## src/rtl/matrix_operand_loader_if.sv

```systemverilog
// Byte-stream and operand-set signals between the stream source, the loader
// and the downstream 2x2 matrix ALU/capture stage.
interface matrix_operand_loader_if;
   logic [7:0] in_data;
   logic       in_valid;
   logic       in_ready;
   logic [7:0] a00, a01, a10, a11;
   logic [7:0] b00, b01, b10, b11;
   logic [2:0] op;
   logic       mat_valid;
   logic       mat_ready;
   logic       err;
   logic [7:0] frame_cnt;

   modport master (
      output in_data, in_valid, mat_ready,
      input  in_ready, a00, a01, a10, a11, b00, b01, b10, b11,
      input  op, mat_valid, err, frame_cnt
   );

   modport slave (
      input  in_data, in_valid, mat_ready,
      output in_ready, a00, a01, a10, a11, b00, b01, b10, b11,
      output op, mat_valid, err, frame_cnt
   );
endinterface

```

## src/rtl/matrix_operand_loader.sv

```systemverilog
// Assembles an opcode byte plus eight element bytes into two 2x2 operand matrices.
// Optional MATLOAD_OPCHECK_EN: reject op bytes whose [2:0] is not one-hot.
module matrix_operand_loader #(
   parameter int TIMEOUT = 255
) (
   input logic                     clk,
   input logic                     rst_n,
   matrix_operand_loader_if.slave  bus
);

   typedef enum logic [1:0] {
      IDLE = 2'd0,
      LOAD = 2'd1,
      HOLD = 2'd2
   } state_t;

   localparam int CW = (TIMEOUT > 1) ? $clog2(TIMEOUT) : 1;
   localparam logic [CW-1:0] TO_LAST = CW'((TIMEOUT > 0) ? (TIMEOUT - 1) : 0);

   state_t         state_r;
   logic [2:0]     idx_r;
   logic [CW-1:0]  idle_r;
   logic [7:0]     elem_r [0:7];
   logic [2:0]     op_r;
   logic           in_ready_r;
   logic           mat_valid_r;
   logic           err_r;
   logic [7:0]     frame_cnt_r;
   logic           xfer_s;

   function automatic logic is_onehot3(input logic [2:0] v);
      return (v == 3'b001) || (v == 3'b010) || (v == 3'b100);
   endfunction

   assign xfer_s = bus.in_valid & in_ready_r;

   // Frame sequencing, element capture, idle timeout and handshake counting.
   always_ff @(posedge clk or negedge rst_n) begin
      if (!rst_n) begin
         state_r     <= IDLE;
         idx_r       <= 3'd0;
         idle_r      <= '0;
         op_r        <= 3'd0;
         in_ready_r  <= 1'b0;
         mat_valid_r <= 1'b0;
         err_r       <= 1'b0;
         frame_cnt_r <= 8'd0;
         for (int i = 0; i < 8; i++) begin
            elem_r[i] <= 8'd0;
         end
      end else begin
         err_r <= 1'b0;
         case (state_r)
            IDLE: begin
               in_ready_r  <= 1'b1;
               mat_valid_r <= 1'b0;
               if (xfer_s) begin
`ifdef MATLOAD_OPCHECK_EN
                  if (is_onehot3(bus.in_data[2:0])) begin
                     op_r    <= bus.in_data[2:0];
                     state_r <= LOAD;
                     idx_r   <= 3'd0;
                     idle_r  <= '0;
                  end else begin
                     err_r   <= 1'b1;
                  end
`else
                  op_r    <= bus.in_data[2:0];
                  state_r <= LOAD;
                  idx_r   <= 3'd0;
                  idle_r  <= '0;
`endif
               end
            end
            LOAD: begin
               if (xfer_s) begin
                  elem_r[idx_r] <= bus.in_data;
                  idx_r         <= idx_r + 3'd1;
                  idle_r        <= '0;
                  if (idx_r == 3'd7) begin
                     state_r     <= HOLD;
                     in_ready_r  <= 1'b0;
                     mat_valid_r <= 1'b1;
                  end
               end else if ((TIMEOUT != 0) && (idle_r == TO_LAST)) begin
                  // Partial frame dropped; element registers keep stale bytes.
                  err_r   <= 1'b1;
                  state_r <= IDLE;
                  idx_r   <= 3'd0;
                  idle_r  <= '0;
               end else if (TIMEOUT != 0) begin
                  idle_r <= idle_r + CW'(1);
               end
            end
            HOLD: begin
               if (bus.mat_ready) begin
                  state_r     <= IDLE;
                  mat_valid_r <= 1'b0;
                  in_ready_r  <= 1'b1;
                  frame_cnt_r <= frame_cnt_r + 8'd1;
               end
            end
            default: begin
               state_r     <= IDLE;
               in_ready_r  <= 1'b0;
               mat_valid_r <= 1'b0;
            end
         endcase
      end
   end

   assign bus.in_ready  = in_ready_r;
   assign bus.mat_valid = mat_valid_r;
   assign bus.err       = err_r;
   assign bus.op        = op_r;
   assign bus.frame_cnt = frame_cnt_r;
   assign bus.a00       = elem_r[0];
   assign bus.a01       = elem_r[1];
   assign bus.a10       = elem_r[2];
   assign bus.a11       = elem_r[3];
   assign bus.b00       = elem_r[4];
   assign bus.b01       = elem_r[5];
   assign bus.b10       = elem_r[6];
   assign bus.b11       = elem_r[7];

endmodule

```

## src/flat_wrapper.sv

```systemverilog
// flat-port wrapper written by rule: the top's interface ports become plain ports
module matrix_operand_loader_flat 
#(
   parameter int TIMEOUT = 255
)
  (clk, rst_n, bus_in_data, bus_in_valid, bus_mat_ready, bus_in_ready, bus_a00, bus_a01, bus_a10, bus_a11, bus_b00, bus_b01, bus_b10, bus_b11, bus_op, bus_mat_valid, bus_err, bus_frame_cnt);
  matrix_operand_loader_if bus_i ();
  input logic clk;
  input logic rst_n;
  input wire logic [$bits(bus_i.in_data)-1:0] bus_in_data;
  input wire logic [$bits(bus_i.in_valid)-1:0] bus_in_valid;
  input wire logic [$bits(bus_i.mat_ready)-1:0] bus_mat_ready;
  output wire logic [$bits(bus_i.in_ready)-1:0] bus_in_ready;
  output wire logic [$bits(bus_i.a00)-1:0] bus_a00;
  output wire logic [$bits(bus_i.a01)-1:0] bus_a01;
  output wire logic [$bits(bus_i.a10)-1:0] bus_a10;
  output wire logic [$bits(bus_i.a11)-1:0] bus_a11;
  output wire logic [$bits(bus_i.b00)-1:0] bus_b00;
  output wire logic [$bits(bus_i.b01)-1:0] bus_b01;
  output wire logic [$bits(bus_i.b10)-1:0] bus_b10;
  output wire logic [$bits(bus_i.b11)-1:0] bus_b11;
  output wire logic [$bits(bus_i.op)-1:0] bus_op;
  output wire logic [$bits(bus_i.mat_valid)-1:0] bus_mat_valid;
  output wire logic [$bits(bus_i.err)-1:0] bus_err;
  output wire logic [$bits(bus_i.frame_cnt)-1:0] bus_frame_cnt;
  assign bus_i.in_data = bus_in_data;
  assign bus_i.in_valid = bus_in_valid;
  assign bus_i.mat_ready = bus_mat_ready;
  assign bus_in_ready = bus_i.in_ready;
  assign bus_a00 = bus_i.a00;
  assign bus_a01 = bus_i.a01;
  assign bus_a10 = bus_i.a10;
  assign bus_a11 = bus_i.a11;
  assign bus_b00 = bus_i.b00;
  assign bus_b01 = bus_i.b01;
  assign bus_b10 = bus_i.b10;
  assign bus_b11 = bus_i.b11;
  assign bus_op = bus_i.op;
  assign bus_mat_valid = bus_i.mat_valid;
  assign bus_err = bus_i.err;
  assign bus_frame_cnt = bus_i.frame_cnt;
  matrix_operand_loader #(.TIMEOUT(TIMEOUT)) u_core (.clk(clk), .rst_n(rst_n), .bus(bus_i));
endmodule
```

## config.mk

```make
export PLATFORM = asap7
export DESIGN_NAME = matrix_operand_loader_flat
export DESIGN_NICKNAME = d
export VERILOG_FILES = /design/src/rtl/matrix_operand_loader_if.sv /design/src/rtl/matrix_operand_loader.sv /design/src/flat_wrapper.sv
export SDC_FILE = /design/constraint.sdc
export NUM_CORES = 1
export LEC_CHECK = 0
export BUFFER_PORTS_ARGS = -buffer_cell BUFx2_ASAP7_75t_R
export CAP_MARGIN = 20
export CORE_MARGIN = 3
export CORE_UTILIZATION = 47
export CORNER = BC
export DETAILED_ROUTE_END_ITERATION = 8
export PLACE_DENSITY = 0.81
export SKIP_LAST_GASP = 1
export SYNTH_ARGS = -nofsm -noshare
export SYNTH_HDL_FRONTEND = slang
export SYNTH_SLANG_ARGS = --single-unit
export TNS_END_PERCENT = 10
```

## constraint.sdc

```tcl
# times in ps, capacitances in fF
create_clock -name clk -period 232 [get_ports clk]
set_input_delay 0 -clock clk [delete_from_list [all_inputs] [get_ports clk]]
set_output_delay 0 -clock clk [all_outputs]
set_load 0.5 [all_outputs]
```

## asap7_excerpts/config.mk

```make
# From asap7/config.mk (excerpt)
# A value set with ?= is a default, which the design's own settings replace.
export DONT_USE_CELLS          = *x1p*_ASAP7* *xp*_ASAP7*
export DONT_USE_CELLS          += SDF* ICG*
export MIN_ROUTING_LAYER       ?= M2
export MIN_CLK_ROUTING_LAYER   ?= M4
export MAX_ROUTING_LAYER       ?= M7
```

## asap7_excerpts/tech.lef

```lef
# From asap7/lef/asap7_tech_1x_201209.lef (excerpt)
LAYER M1
  TYPE ROUTING ;
  DIRECTION VERTICAL ;
  PITCH 0.036 ;
  WIDTH 0.018 ;
END M1
LAYER M2
  TYPE ROUTING ;
  DIRECTION HORIZONTAL ;
  WIDTH 0.018 ;
  PITCH 0.045 0.036 ;
END M2
LAYER M3
  TYPE ROUTING ;
  DIRECTION VERTICAL ;
  PITCH 0.036 ;
  WIDTH 0.018 ;
END M3
LAYER M4
  TYPE ROUTING ;
  DIRECTION HORIZONTAL ;
  PITCH 0.048 ;
  WIDTH 0.024 ;
END M4
LAYER M5
  TYPE ROUTING ;
  DIRECTION VERTICAL ;
  PITCH 0.048 ;
  WIDTH 0.024 ;
END M5
LAYER M6
  TYPE ROUTING ;
  DIRECTION HORIZONTAL ;
  PITCH 0.064 ;
  WIDTH 0.032 ;
END M6
LAYER M7
  TYPE ROUTING ;
  DIRECTION VERTICAL ;
  PITCH 0.064 ;
  WIDTH 0.032 ;
  TYPE ROUTING ;
  DIRECTION VERTICAL ;
END M7
# From asap7/lef/asap7sc7p5t_28_R_1x_220121a.lef (excerpt)
SITE asap7sc7p5t
  CLASS CORE ;
  SIZE 0.054 BY 0.270 ;
END asap7sc7p5t
```

## asap7_excerpts/setRC.tcl

```tcl
# From asap7/setRC.tcl (excerpt)
# kohm/um and fF/um, for estimates until the routed wires are extracted.
set_layer_rc -layer M2 -resistance 4.62311E-02 -capacitance 1.84542E-01
set_layer_rc -layer M3 -resistance 3.63251E-02 -capacitance 1.53955E-01
set_layer_rc -layer M4 -resistance 2.03083E-02 -capacitance 1.89434E-01
set_layer_rc -layer M5 -resistance 1.93005E-02 -capacitance 1.71593E-01
set_layer_rc -layer M6 -resistance 1.18619E-02 -capacitance 1.76146E-01
set_layer_rc -layer M7 -resistance 1.25311E-02 -capacitance 1.47030E-01
set_wire_rc -signal -resistance 3.23151E-02 -capacitance 1.73323E-01
set_wire_rc -clock -resistance 5.13971E-02 -capacitance 1.44549E-01
```

## asap7_excerpts/cells.lib

```liberty
/* An excerpt, not the whole library; the values are those that the flow read. Cells: for some kinds
   of gate, the type with the most instances after synthesis (run 1). It also covers part of the
   worst setup path after synthesis (run 1). Some of that path's arcs have their delay table, with
   only the index points near the path's slews and loads. Of an arc's conditions, only those that
   set its delay on the path are kept. Further tables are examples, with their first few index
   points only. All files have the units and conditions of the first. Other cells, attributes and
   tables are omitted. */
/* asap7/lib/NLDM/asap7sc7p5t_AO_RVT_FF_nldm_211120.lib.gz */
library (asap7sc7p5t_AO_RVT_FF_nldm_211120) {
  delay_model : table_lookup;
  capacitive_load_unit (1,ff);
  leakage_power_unit : "1pW";
  time_unit : "1ps";
  voltage_unit : "1V";
  nom_temperature : 0;
  nom_voltage : 0.77;
  operating_conditions (PVT_0P77V_0C) {
    process : 1;
    temperature : 0;
    voltage : 0.77;
  }
  cell (AO21x1_ASAP7_75t_R) {
    area : 0.08748;
    leakage_power () {
      value : 82.0151;
    }
    pin (Y) {
      direction : output;
      function : "(A1 * A2) + (B)";
    }
    pin (A1) {
      direction : input;
      capacitance : 0.620008;
      rise_capacitance : 0.620008;
      fall_capacitance : 0.611597;
    }
    pin (A2) {
      direction : input;
      capacitance : 0.634173;
      rise_capacitance : 0.634173;
      fall_capacitance : 0.634001;
    }
    pin (B) {
      direction : input;
      capacitance : 0.634463;
      rise_capacitance : 0.626818;
      fall_capacitance : 0.634463;
    }
  }
}
/* asap7/lib/NLDM/asap7sc7p5t_INVBUF_RVT_FF_nldm_220122.lib.gz */
library (asap7sc7p5t_INVBUF_RVT_FF_nldm_211120) {
  lu_table_template (delay_template_7x7_x1) {
    variable_1 : input_net_transition;
    variable_2 : total_output_net_capacitance;
  }
  cell (BUFx6f_ASAP7_75t_R) {
    area : 0.1458;
    pin (Y) {
      direction : output;
      function : "A";
      timing () {
        related_pin : "A";
        timing_sense : positive_unate;
        timing_type : combinational;
        cell_fall (delay_template_7x7_x1) {
          index_1 ("10, 20");
          index_2 ("2.88, 5.76, 11.52, 23.04");
          values ( \
            "13.3651, 14.9841, 17.745, 22.5971", \
            "16.4406, 18.0847, 20.795, 25.6444" \
          );
        }
      }
    }
    pin (A) {
      direction : input;
      capacitance : 1.33316;
      rise_capacitance : 1.33316;
      fall_capacitance : 1.32962;
    }
  }
  cell (INVx1_ASAP7_75t_R) {
    area : 0.04374;
    leakage_power () {
      value : 32.6162;
    }
    pin (Y) {
      direction : output;
      function : "!A";
    }
    pin (A) {
      direction : input;
      capacitance : 0.683716;
      rise_capacitance : 0.683678;
      fall_capacitance : 0.683716;
    }
  }
}
/* asap7/lib/NLDM/asap7sc7p5t_OA_RVT_FF_nldm_211120.lib.gz */
library (asap7sc7p5t_OA_RVT_FF_nldm_211120) {
  lu_table_template (delay_template_7x7_x1) {
    variable_1 : input_net_transition;
    variable_2 : total_output_net_capacitance;
  }
  cell (OA21x2_ASAP7_75t_R) {
    area : 0.10206;
    leakage_power () {
      value : 118.393;
    }
    pin (Y) {
      direction : output;
      function : "(A1 * B) + (A2 * B)";
      timing () {
        related_pin : "B";
        timing_sense : positive_unate;
        timing_type : combinational;
        when : "(A1 * !A2)";
        cell_rise (delay_template_7x7_x1) {
          index_1 ("10, 20, 40");
          index_2 ("1.44, 2.88");
          values ( \
            "17.1387, 19.688", \
            "18.9316, 21.4773", \
            "21.713, 24.3251" \
          );
        }
      }
    }
    pin (A1) {
      direction : input;
      capacitance : 0.618357;
      rise_capacitance : 0.61012;
      fall_capacitance : 0.618357;
    }
    pin (A2) {
      direction : input;
      capacitance : 0.64849;
      rise_capacitance : 0.64849;
      fall_capacitance : 0.648421;
    }
    pin (B) {
      direction : input;
      capacitance : 0.636321;
      rise_capacitance : 0.636321;
      fall_capacitance : 0.629252;
    }
  }
}
/* asap7/lib/NLDM/asap7sc7p5t_SIMPLE_RVT_FF_nldm_211120.lib.gz */
library (asap7sc7p5t_SIMPLE_RVT_FF_nldm_250407) {
  lu_table_template (delay_template_7x7) {
    variable_1 : input_net_transition;
    variable_2 : total_output_net_capacitance;
  }
  cell (AND3x1_ASAP7_75t_R) {
    area : 0.08748;
    cell_leakage_power : 64.4823;
    leakage_power () {
      value : 64.4823;
    }
    pin (Y) {
      direction : output;
      function : "(A * B * C)";
    }
    pin (A) {
      direction : input;
      capacitance : 0.653322;
      rise_capacitance : 0.652422;
      fall_capacitance : 0.653322;
    }
    pin (B) {
      direction : input;
      capacitance : 0.612447;
      rise_capacitance : 0.612447;
      fall_capacitance : 0.601276;
    }
    pin (C) {
      direction : input;
      capacitance : 0.645417;
      rise_capacitance : 0.645417;
      fall_capacitance : 0.633478;
    }
  }
  cell (NAND2x1_ASAP7_75t_R) {
    area : 0.08748;
    pin (Y) {
      direction : output;
      function : "(!A) + (!B)";
      timing () {
        related_pin : "B";
        timing_sense : negative_unate;
        timing_type : combinational;
        cell_rise (delay_template_7x7) {
          index_1 ("5, 10, 20");
          index_2 ("0.72, 1.44, 2.88");
          values ( \
            "6.22961, 8.31209, 12.2772", \
            "7.80387, 9.91639, 13.8902", \
            "10.0462, 12.84, 17.2648" \
          );
        }
      }
    }
    pin (A) {
      direction : input;
      capacitance : 1.07898;
      rise_capacitance : 1.07898;
      fall_capacitance : 1.04531;
    }
    pin (B) {
      direction : input;
      capacitance : 1.08055;
      rise_capacitance : 1.07894;
      fall_capacitance : 1.08055;
    }
  }
  cell (OR3x1_ASAP7_75t_R) {
    area : 0.08748;
    pin (Y) {
      direction : output;
      function : "(A) + (B) + (C)";
      timing () {
        related_pin : "C";
        timing_sense : positive_unate;
        timing_type : combinational;
        cell_fall (delay_template_7x7) {
          index_1 ("5, 10, 20");
          index_2 ("0.72, 1.44, 2.88, 5.76");
          values ( \
            "19.7481, 22.3152, 26.5745, 33.9556", \
            "20.6325, 23.1986, 27.4568, 34.8433", \
            "22.3352, 24.8895, 29.1497, 36.5426" \
          );
        }
      }
    }
    pin (A) {
      direction : input;
      capacitance : 0.653695;
      rise_capacitance : 0.653695;
      fall_capacitance : 0.652467;
    }
    pin (B) {
      direction : input;
      capacitance : 0.613187;
      rise_capacitance : 0.60146;
      fall_capacitance : 0.613187;
    }
    pin (C) {
      direction : input;
      capacitance : 0.646268;
      rise_capacitance : 0.633163;
      fall_capacitance : 0.646268;
    }
  }
}
/* asap7/lib/NLDM/asap7sc7p5t_SEQ_RVT_FF_nldm_220123.lib */
library (asap7sc7p5t_SEQ_RVT_FF_nldm_220123) {
  lu_table_template (delay_template_7x7) {
    variable_1 : input_net_transition;
    variable_2 : total_output_net_capacitance;
  }
  power_lut_template (passive_power_template_7x1) {
    variable_1 : input_transition_time;
  }
  cell (DFFASRHQNx1_ASAP7_75t_R) {
    area : 0.37908;
    leakage_power () {
      value : 190.671;
    }
    pin (QN) {
      direction : output;
      function : "IQN";
      timing () {
        related_pin : "CLK";
        timing_sense : non_unate;
        timing_type : rising_edge;
        cell_fall (delay_template_7x7) {
          index_1 ("5, 10");
          index_2 ("0.72, 1.44, 2.88");
          values ( \
            "36.5224, 40.4407, 46.7566", \
            "38.0546, 41.9779, 48.2945" \
          );
        }
      }
    }
    pin (CLK) {
      direction : input;
      capacitance : 0.503152;
      rise_capacitance : 0.503152;
      fall_capacitance : 0.502958;
      internal_power () {
        when : "(!D * !RESETN * !SETN * !QN)";
        rise_power (passive_power_template_7x1) {
          index_1 ("5, 10, 20");
          values ( \
            "0.3345, 0.32966, 0.324972" \
          );
        }
      }
    }
    pin (D) {
      direction : input;
      capacitance : 0.623429;
      rise_capacitance : 0.623429;
      fall_capacitance : 0.620511;
    }
    pin (RESETN) {
      direction : input;
      capacitance : 0.802909;
      rise_capacitance : 0.802909;
      fall_capacitance : 0.800303;
    }
    pin (SETN) {
      direction : input;
      capacitance : 1.16446;
      rise_capacitance : 1.16211;
      fall_capacitance : 1.16446;
    }
    ff (IQN,IQNN) {
      clear : "!SETN";
      clocked_on : "CLK";
      next_state : "!D";
      preset : "!RESETN";
    }
  }
}
```

After elaboration in Yosys (flattened, before gate mapping)
Index checks and enable logic that the tools add are counted.
Cells by class
  add/subtract/negate cells: 3
  magnitude comparators: 2
  equality and inequality tests: 10
  muxes and demuxes: 28
  bitwise logic cells: 2
  reductions and logical operators: 10
Operator list (number)
  bitwise mux 64 bit: 1
  two-way mux 8 bit: 4
  demux 8 bit (select 3 bit): 1
  adder 8 x 1 -> 8 bit (second input constant): 2
  one-hot mux 8 bit (2 select lines): 1
  two-way mux 2 bit: 5
  two-way mux 1 bit: 9
  two-way mux 3 bit: 3
  equality test 8 bit (second input constant): 1
  AND reduction 2 bit: 4
  != test 2 x 1 -> 1 bit (second input constant): 3
  one-hot mux 2 bit (3 select lines): 1
  one-hot mux 3 bit (2 select lines): 1
  AND reduction 3 bit: 2
  greater-or-equal comparator 4 bit (second input constant): 1
  less-than comparator 4 x 1 -> 1 bit (second input constant): 1
  inverter 3 -> 4 bit: 1
  AND reduction 4 bit: 1
  adder 3 x 1 -> 3 bit (second input constant): 1
  equality test 3 bit (second input constant): 1
  != test 3 x 1 -> 1 bit (second input constant): 1
  != test 3 bit (second input constant): 1
  one-hot mux 1 bit (3 select lines): 1
  equality test 2 x 1 -> 1 bit (second input constant): 1
  7 further kinds: 7
Storage, ports and cells
  register bits after elaboration: 91
  output and inout bits: 78

Logic depth before layout (Yosys ltp)
Gate-level depths: netlist (run 1).
  depth after elaboration: 6
  mapped depth: 7
  mapped depth without buffers: 4

Worst setup path after synthesis (run 1)
No wires, ideal clock.
  path type: reg2reg
  start: reg u_core.idx_r[1]
  end: reg u_core.elem_r, in the netlist u_core.bus.b11[5]
  arrival time: 171.0 ps
  required time: 217.4 ps
  slack: 46.3 ps
  stages on the path, launching flop included: 8
  path buffers: 3
  clock period less this slack: 185.7 ps
  cells stage by stage: DFFASRHQNx1 BUFx6f OR3x1 OR5x1 BUFx6f BUFx12f NAND2x1 OA21x2
Between the ends
  word-level cells in the longest chain between the ends: 6
Ends and longest elaborated chain
  start, declared: line matrix_operand_loader.sv:21  | logic [2:0] idx_r;
  start signal, assigned: line matrix_operand_loader.sv:78  | idx_r <= idx_r + 3'd1;
  inverter 3 -> 4 bit (implied by the code) (*): line matrix_operand_loader.sv:77  | elem_r[idx_r] <= bus.in_data;
  greater-or-equal comparator 4 bit (implied by the code) / less-than comparator 4 x 1 -> 1 bit (equally long branches): line matrix_operand_loader.sv:77
  logical AND 1 bit (implied by the code): line matrix_operand_loader.sv:77
  two-way mux 8 bit (implied by the code): line matrix_operand_loader.sv:77
  demux 8 bit (select 3 bit) (*): line matrix_operand_loader.sv:77
  bitwise mux 64 bit (*): line matrix_operand_loader.sv:77
  end signal, assigned by index: line matrix_operand_loader.sv:77
  end, declared: line matrix_operand_loader.sv:23  | logic [7:0] elem_r [0:7];
Every way passes the cells marked *; elsewhere a longest branch is shown, timed or not.
A chain may end at the register's enable or synchronous reset.

Worst setup path in the final report (run 1)
  start: reg u_core.idx_r[0]
  end: reg u_core.elem_r, in the netlist u_core.bus.b11[5]
The elaborated chain is that of the path after synthesis.

Use of the excerpt's cells after synthesis (run 1)
Instances and area
  DFFASRHQNx1: number 91, area 34.496 µm²
  INVx1: number 91, area 3.980 µm²
  AO21x1: number 52, area 4.549 µm²
  AND3x1: number 35, area 3.062 µm²
  OA21x2: number 20, area 2.041 µm²
  NAND2x1: number 14, area 1.225 µm²
  OR3x1: number 5, area 0.437 µm²
  BUFx6f: number 4, area 0.583 µm²
  types not in the excerpt (27): number 127, area 14.186 µm²
  total: number 439, area 64.560 µm²

Worst setup path after synthesis (run 1), arc by arc
No wires, ideal clock.
Start of the path
  path type: reg2reg
  clock arrival at the launching flip-flop: 0.0 ps
Arcs
  DFFASRHQNx1: timing arc CLK -> QN, edges rise -> fall, slew at the input 0.0 ps, fanout 1, load 1.33 fF, arc delay 38.3 ps, output arrival 38.3 ps
  BUFx6f: timing arc A -> Y, edges fall -> fall, slew at the input 18.3 ps, fanout 9, load 5.95 fF, arc delay 17.7 ps, output arrival 56.0 ps
  OR3x1: timing arc C -> Y, edges fall -> fall, slew at the input 8.7 ps, fanout 3, load 1.73 fF, arc delay 23.8 ps, output arrival 79.8 ps
  OR5x1: timing arc E -> Y, edges fall -> fall, slew at the input 13.5 ps, fanout 1, load 1.33 fF, arc delay 35.5 ps, output arrival 115.3 ps
  BUFx6f: timing arc A -> Y, edges fall -> fall, slew at the input 15.0 ps, fanout 7, load 9.08 fF, arc delay 18.1 ps, output arrival 133.4 ps
  BUFx12f: timing arc A -> Y, edges fall -> fall, slew at the input 11.3 ps, fanout 10, load 7.35 fF, arc delay 14.7 ps, output arrival 148.2 ps
  NAND2x1: timing arc B -> Y, edges fall -> rise, slew at the input 7.3 ps, fanout 1, load 0.64 fF, arc delay 6.7 ps, output arrival 154.9 ps
  OA21x2: timing arc B -> Y, edges rise -> rise, slew at the input 12.5 ps, fanout 1, load 0.62 fF, arc delay 16.1 ps, output arrival 171.0 ps
At the end point
  arrival time: 171.0 ps
  required time: 217.4 ps
  slack: 46.3 ps

==> results of run 1 <==
## worst paths after layout
path | slack [ps] | start | to
max | 20 | u_core.idx_r[0] | u_core.bus.b11[5]
min | 2 | rst_n | u_core.bus.b01[7]
max reg2reg | 20 | u_core.idx_r[0] | u_core.bus.b11[5]
min reg2reg | 48 | u_core.bus.a01[4] | u_core.bus.a01[4]
max in group asynchronous | 184 | rst_n | u_core.bus.a00[1]
min in group clk | 3 | bus_in_data[7] | u_core.bus.b10[7]
## routing by layer
| metal | global-route usage | up-vias | share of wire |
|---|---|---|---|
| M6 | 0 | 0 | 0 |
| M1 | - | 1789 | - |
| M7 | 0 | - | 0 |
| M2 | 0.131 | 2635 | 0.35 |
| M5 | 0.0205 | 0 | 0.038 |
| M4 | 0.0266 | 49 | 0.15 |
| M3 | 0.114 | 407 | 0.46 |
## cell usage in the layout, fill, tap and decap left out, drive strengths merged, types with 2 or more instances in the layout
cell type / synthesis / routed
AND5: 3 / 3
OR4: 20 / 20
NOR2: 10 / 10
OR3: 6 / 6
XNOR2: 6 / 6
AND3: 35 / 35
OR5: 4 / 4
AO32: 2 / 2
INV: 94 / 96
OA21: 20 / 20
AND2: 3 / 3
DFFASRHQN: 91 / 91
BUF: 29 / 149
OA22: 2 / 2
AND4: 28 / 28
NAND2: 14 / 14
AO21: 56 / 56
OA211: 3 / 3
AO31: 4 / 4
TIEHI: 1 / 91
## sequential cells by signal, indices dropped and copies added, names as in the netlist, 2 cells and up
signal and flops:
u_core.bus.a10 8, u_core.bus.a00 8, u_core.idle_r 8, u_core.bus.a11 8, u_core.bus.b10 8, u_core.bus.op 3, u_core.bus.b00 8, u_core.bus.frame_cnt 8
u_core.bus.a01 8, u_core.bus.b11 8, u_core.idx_r 3, u_core.state_r 2, u_core.bus.b01 8
## where the power goes
part | switching, mW | total [mW] | internal, mW
clock | 0.195 | 0.404 | 0.209
sequential | 0.0820 | 0.833 | 0.751
combinational | 0.478 | 0.901 | 0.422
total | 0.755 | 2.14 | 1.38
## what timing repair did
item | 4_1_cts | 5_1_grt
gates resized for setup | 0 | 0
hold buffers | 33 | 1
endpoints found under the hold margin | 111 | 1
## worst register-to-register path: cells and delay by family (launching register included)
family	cells	stage delay, ps
buffers and inverters	2	50
AND/OR/NAND/NOR	2	97
flip-flops	1	45
AO/OA/AOI/OAI	1	17
## logic make-up (layout without fill, tap and decap cells)
group	Yosys count	count (layout)	share of synthesized area
buf+inv	123	245	0.106
flops	91	91	0.534
xor+xnor	6	6	0.0149
simple gates	125	125	0.193
other cells	1	91	0.000678
compound gates	93	93	0.151
## area by class of cell
class / instances / area (sq um)
inverter: 94 / 4.17
tie: 91 / 3.98
clock inverter: 2 / 0.160
clock buffer: 14 / 1.87
fill: 668 / 51.9
multi-input combinational: 224 / 23.2
timing repair buffer: 135 / 10.1
sequential: 91 / 34.5
tap: 84 / 2.45
## metrics by stage
| stage | hold slack [ps] | util |
|---|---|---|
| after floorplan | -16.9 | - |
| after global placement | 24.2 | 0.574 |
| after detailed placement | 25.2 | 0.574 |
| after CTS | 0.403 | 0.607 |
| after global routing | 1.27 | 0.608 |
| final | 1.79 | 0.608 |
==> out/results.ini, run 1 <==
[status]
status=finished clean

[floorplanning]
die_height_um=17.7
chipWidth_um=17.7
die-area_sq_um=314
ios=90
core_area_sq_um=132
start_util=0.488
placementRows=42

[cts]
clkTransAtPathRegs_ps=20
post-cts-setup-buffer-count=0
numClockSinks=91
cts_buffers=9
htreeDepth=3
cts-root-buf=BUFx4
worstSkewPairLatency_ps=48
cts_buffer_depth=2
cts_tree=built

[synthesis]
synthArstFlopShare=1.00
dominantRegCellSynth=DFFASRHQNx1
yosys.area.top_type=DFFASRHQNx1
ys_top_cells_by_area=DFFASRHQNx1, AO21x1, INVx1
syn_area_sq_um=64.6
synth_top_area_frac=0.534
yosysUniqueCellTypes=35
syn_inst=439
synth_warnings=1
ys_seq_area_frac=0.534
synth-seq-cells=91
syn_avg_cell_area_sq_um=0.147
ys_top_cells_by_count=DFFASRHQNx1, INVx1, AO21x1

[detailed_routing]
m4WireLength_um=239
routed_via_density=6.64
wl_m3_um=724
wirelength_um=1570
drtIter0Drc=102
drc=0
drtPass1Iterations=3
antenna_left=0
wl_m2_um=548
vias=4880
wl_per_cell_um=2.14

[sta]
period_minus_slack_ps=212
report.final.slew_viol_count=0
period_share=0.914
timing.fmax_mhz=4720
finClkSkew_ps=2.48
hold_viol=0
fin_ws_ps=19.9
relSlewSlack=0.649
rsz0062_at_grt=no
setup_viol=0
tightest_slew_ps=112
tns_ps=0

[worst_setup_path]
critPathKind=reg -> reg
worstSetupPathDepth=5
endpoint_kind=flip-flop
cp.arrival_ps=257
crit_fanout=13
cp_top_family=simple AND/OR/NAND/NOR gates
worst-endpoint-required_ps=277
crit_chain=OR3x1, OR5x1, BUFx3, OA21x2, BUFx2
start_kind=flip-flop
cpPeakStageDelay_ps=68
slowest_stage=OR5x1
rr_worst_depth=5
crit_buf_inv=2

[power]
power_mw=2.14
p_per_area_nw_per_um2=26600
ir_drop_v=0.00746
p_leak_nw=37.7

[grt]
grt_overflow_total=0
grt_max_degree=36
grt_pass1_wl_um=2400
track_usage=0.0597
grt_pass1_vias=4389

[cells_and_area]
antennaDiodeCount=0
syn_to_final_growth_pct=24.5
final_area_sq_um=80.4
drive_gt1_frac=0.310
fin_nets=658
final-instance-count-excl-fill=735

[placement]
port_buffers=89
place_inst=685
pre_cts_ws_ps=29.1
dpl-instance-area_sq_um=75.9
dp_hpwl_um=1160
gp_congestion=0.560

[worst_hold_path]
hp-class=in -> async

[flow_run]
cap_violations=0

(Power assumes the default switching activity.)
==> run 2, diff against run 1 <==
--- a/config.mk
+++ b/config.mk
@@ -5,6 +5,7 @@
 export SDC_FILE = /design/constraint.sdc
 export NUM_CORES = 1
 export LEC_CHECK = 0
+export ABC_AREA = 1
 export BUFFER_PORTS_ARGS = -buffer_cell BUFx2_ASAP7_75t_R
 export CAP_MARGIN = 20
 export CORE_MARGIN = 3
==> run 2 against run 1 <==
  * The flow now finishes with violations (negative hold slack)
  * Maximum frequency up 6.7%
  * Critical path depth up 1
  * Hold slack worse by 3.2 ps
  * Sequential share of layout area down 0.91 points
  * Cell count up 1.1%
  * Power down 9.3%
  * Synthesized cell count unchanged
  * First-iteration DRC count up 48%
  * Combinational power down 11%
  * Global-route usage down 0.49 points
==> out/results.ini, run 2 <==
[detailed_routing]
routed_via_density=5.81
wl_per_cell_um=1.92
drtPass1Iterations=3
vias=4314
wirelength_um=1430
drc=0
drtIter0Drc=151
antenna_left=0

[cts]
cts_buffer_depth=2
cts_tree=built
worstSkewPairLatency_ps=49
cts_buffers=9
cts-resized-gates=0
clkTransAtPathRegs_ps=21
cts-root-buf=BUFx4
htreeDepth=3
numClockSinks=91

[worst_setup_path]
worst-endpoint-required_ps=266
crit_buf_inv=1
start_kind=flip-flop
crit_chain=INVx4, NOR2x2, AND3x4, NAND2x2, NAND2x1, OAI21x1
cp_top_family=simple AND/OR/NAND/NOR gates
critPathKind=reg -> reg
slowest_stage=DFFASRHQNx1
crit_fanout=16
rr_worst_depth=6
endpoint_kind=flip-flop
cpPeakStageDelay_ps=58
worstSetupPathDepth=6
cp.arrival_ps=233

[sta]
report.final.slew_viol_count=0
tns_ps=0
period_share=0.856
hold_viol=3
hold_slack_ps=-1.38
period_minus_slack_ps=199
rsz0062_at_grt=no
timing.fmax_mhz=5030
setup_viol=0
tightest_slew_ps=90.1
finClkSkew_ps=3.27
relSlewSlack=0.718

[synthesis]
dominantRegCellSynth=DFFASRHQNx1
synth.most_common_cell=INVx1
syn_area_sq_um=67.1
ys_seq_area_frac=0.514
syn_avg_cell_area_sq_um=0.153
ys_top_cells_by_area=DFFASRHQNx1, OAI21x1, NAND2x1
synthArstFlopShare=1.00
syn_inst=439
ys_top_cells_by_count=INVx1, DFFASRHQNx1, NAND2x1, OAI21x1, NOR2x1
yosys.area.top_type=DFFASRHQNx1
synth_top_area_frac=0.514
yosysUniqueCellTypes=26
synth_warnings=1
synth-seq-cells=91

[grt]
grt_pass1_vias=4140
m2_usage=0.105
grt_max_degree=44
track_usage=0.0548
grt-busiest-layer=M3
m4_usage=0.0416
grt_pass1_wl_um=2240
use_m3=0.108
grt_overflow_total=0

[worst_hold_path]
hp-class=in -> async

[floorplanning]
chipWidth_um=17.9
placementRows=43
die-area_sq_um=322
start_util=0.486
core_area_sq_um=138
die_height_um=17.9
ios=90

[cells_and_area]
antennaDiodeCount=0
syn_to_final_growth_pct=22.5
fin_nets=664
final_area_sq_um=82.2
mostFrequentLayoutCells=BUFx2, INVx1, DFFASRHQNx1, TIEHIx1
final_core_util=0.596
drive_gt1_frac=0.274
final_common_cell=BUFx2

[placement]
dp_hpwl_um=1100
gp_congestion=0.551
port_buffers=89
dpl-instance-area_sq_um=78.0

[flow_run]
cap_violations=0

[status]
status=complete, but fails checks
violations=negative hold slack

[power]
ir_drop_v=0.00728
p_leak_nw=37.8
p_per_area_nw_per_um2=23600

## run 2: report_power, final
group / leakage (nW) / switching, mW / internal (mW)
combinational: 26.6 / 0.465 / 0.337
sequential: 9.61 / 0.0804 / 0.655
clock: 1.63 / 0.210 / 0.191
## run 2: cell families (layout without fill, tap and decap cells)
logic type / count (synthesis) / in the layout / share of synthesized area
AND/OR/NAND/NOR: 131 / 131 / 0.196
other: 1 / 91 / 0.000652
XOR/XNOR: 12 / 12 / 0.0287
AO/OA/AOI/OAI: 91 / 91 / 0.158
flip-flops: 91 / 91 / 0.514
buffers and inverters: 113 / 241 / 0.102
## run 2: repair_timing
action / in CTS / in global routing
hold buffers: 29 / 1
hold endpoints to repair: 107 / 1
setup buffers: 0 / 0
## run 2: tightest hold or removal path, delay by kind of cell
kind	cells	cell delay [ps]
buf+inv	5	71
## run 2: metal layers
metal / wire [um] / vias up
M7: 0 / -
M6: 0 / 0
M5: 42 / 0
M4: 217 / 50
M3: 690 / 237
M2: 479 / 2378
M1: - / 1649
## run 2: final timing paths
check	from	end	slack (ps)
min in group clk	bus_in_data[7]	u_core.bus.b01[7]	1
hold / removal	rst_n	u_core.bus.b11[1]	-1
max in group asynchronous	rst_n	u_core.bus.a10[0]	194
hold reg to reg	u_core.bus.mat_valid	u_core.bus.mat_valid	39
setup / recovery	u_core.state_r[1]	u_core.bus.a01[2]	33
setup reg to reg	u_core.state_r[1]	u_core.bus.a01[2]	33
## run 2: through the flow
| step | setup slack, ps | power (mW) | std cells | hold slack, ps |
|---|---|---|---|---|
| after floorplan | 53.4 | 1.33 | 529 | -16.9 |
| after global placement | 43.9 | 1.53 | 697 | 16.4 |
| after detailed placement | 38.6 | 1.54 | 697 | 16.6 |
| after CTS | 34.0 | 1.96 | 742 | 0.00681 |
| after global routing | 25.7 | 2.02 | 743 | 0.150 |
| final | 33.3 | 1.94 | 743 | -1.38 |
## run 2: layout make-up
type | count | area, sq um
sequential | 91 | 34.5
inverter | 104 | 4.64
timing repair buffer | 121 | 8.91
fill | 734 | 55.8
tie | 91 | 3.98
tap | 86 | 2.51
clock inverter | 4 | 0.350
clock buffer | 12 | 1.62
multi-input combinational | 234 | 25.7
==> run 3, diff against run 2 <==
--- a/config.mk
+++ b/config.mk
@@ -11,6 +11,7 @@
 export CORE_MARGIN = 3
 export CORE_UTILIZATION = 47
 export CORNER = BC
+export CTS_BUF_LIST = BUFx4_ASAP7_75t_R BUFx8_ASAP7_75t_R BUFx16f_ASAP7_75t_R
 export DETAILED_ROUTE_END_ITERATION = 8
 export PLACE_DENSITY = 0.81
 export SKIP_LAST_GASP = 1
==> run 3 against run 2 <==
  * The flow still finishes with violations (negative hold slack)
  * Final area down 0.82%
  * Maximum frequency shrank 0.45%
  * Die area unchanged
  * Power fell by 4.4%
  * Sequential power hardly changed
  * Register-to-register slack is essentially flat
  * Global-route usage about the same
  * Clock power shrank 21%
  * First-iteration DRC count decreased by 28%
  * Combinational power barely moved
  * Count of clock-buffer cells in the layout shrank 3
  * Critical path type unchanged
==> out/results.ini, run 3 (synthesis gave the netlist of run 2 again) <==
[status]
status=complete, but fails checks
violations=negative hold slack

[worst_setup_path]
reg2reg_from=u_core.state_r[1]
worst-endpoint-required_ps=266
endpoint_kind=flip-flop
crit_fanout=16
start_kind=flip-flop
critPathKind=reg -> reg
rr_worst_depth=6
r2r-end=u_core.bus.a01[2]
cp.arrival_ps=234
reg2reg_slack_ps=32

[power]
p_per_area_nw_per_um2=22700
p_leak_nw=37.2
ir_drop_v=0.00726

[detailed_routing]
drtIter0Drc=109
wirelength_um=1410
vias=4297
routed_via_density=5.80
drc=0
antenna_left=0
wl_per_cell_um=1.91
drtPass1Iterations=2

[floorplanning]
die-area_sq_um=322
placementRows=43
ios=90
chipWidth_um=17.9
start_util=0.486
die_height_um=17.9
core_area_sq_um=138

[cts]
cts_buffers=9
htreeDepth=3
clkTransAtPathRegs_ps=20
cts_tree=built
numClockSinks=91
worstSkewPairLatency_ps=49
cts-root-buf=BUFx4
cts_buffer_depth=2
post-cts-setup-buffer-count=0

[sta]
rsz0062_at_grt=no
period_share=0.860
report.final.slew_viol_count=0
finClkSkew_ps=3.20
period_minus_slack_ps=200
tns_ps=0
setup_viol=0
timing.fmax_mhz=5010
relSlewSlack=0.726
tightest_slew_ps=87.7
hold_viol=1
hold_slack_ps=-0.397

[grt]
grt_pass1_vias=4097
grt_max_degree=44
grt_overflow_total=0
grt_pass1_wl_um=2220
track_usage=0.0544

[placement]
gp_congestion=0.551
port_buffers=89
dpl-instance-area_sq_um=78.0
dp_hpwl_um=1100

[cells_and_area]
fin_nets=662
final_area_sq_um=81.5
antennaDiodeCount=0
syn_to_final_growth_pct=21.5
mostFrequentLayoutCells=BUFx2, INVx1, DFFASRHQNx1, TIEHIx1
drive_gt1_frac=0.272
final_common_cell=BUFx2

[worst_hold_path]
hp-class=in -> async

[flow_run]
cap_violations=0

==> run 3: cell types whose count changed in the layout (fill, tap and decap cells not counted) <==
cell / previous run / this run
BUFx12: 3 / 0
INVx2: 3 / 6
BUFx2: 119 / 117
==> run 3: critical path: stages, from the launching register on <==
cell and delay (ps):
DFFASRHQNx1 59, INVx4 16, NOR2x2 14, AND3x4 30, NAND2x2 34, NAND2x1 15, OAI21x1 8
==> run 3: power by group <==
group	leakage [nW]	internal, mW	switching (mW)	total (mW)
registers	9.61	0.655	0.0803	0.735
clock network	1.04	0.109	0.208	0.316
logic	26.5	0.337	0.465	0.802
total	37.2	1.10	0.753	1.85
==> run 3: metal layers <==
layer	routed length [um]	GRT usage	up-vias
M1	-	-	1645
M2	480	0.105	2352
M3	662	0.105	249
M4	210	0.0379	51
M5	59	0.0192	0
M6	0	0	0
M7	0	0	-
==> run 3: stage by stage <==
step / std cells / util / total power [mW] / setup slack, ps
floorplan: 529 / - / 1.33 / 53.4
global placement: 697 / 0.566 / 1.53 / 43.9
detailed placement: 697 / 0.566 / 1.54 / 38.6
CTS: 740 / 0.590 / 1.87 / 33.8
global route: 741 / 0.591 / 1.94 / 25.3
finish: 741 / 0.591 / 1.85 / 32.4
==> run 3: how the worst max path moves through the flow <==
stage                                 start           endpoint  slack [ps]
after floorplan           u_core.state_r[1]  u_core.bus.b11[6]          53
after global placement    u_core.state_r[1]  u_core.bus.a01[3]          44
after detailed placement  u_core.state_r[1]  u_core.bus.b01[7]          39
after CTS                 u_core.state_r[1]  u_core.bus.a01[1]          34
after global routing      u_core.state_r[1]  u_core.bus.a01[3]          25
final                     u_core.state_r[1]  u_core.bus.a01[2]          32
==> run 3: cell type report <==
| class | count | area (sq um) |
|---|---|---|
| Timing Repair Buffer | 119 | 8.76 |
| Clock buffer | 9 | 0.919 |
| Clock inverter | 7 | 0.525 |
| Sequential cell | 91 | 34.5 |
| Tap cell | 86 | 2.51 |
| Fill cell | 728 | 56.4 |
| Tie cell | 91 | 3.98 |
| Multi-Input combinational cell | 234 | 25.7 |
| Inverter | 104 | 4.64 |
==> run 3: timing repair <==
| action | in CTS | in global routing |
|---|---|---|
| hold endpoints to repair | 107 | 1 |
| resized for setup | 0 | 0 |
| endpoints found under the setup margin | 0 | 0 |
| hold buffers | 27 | 1 |
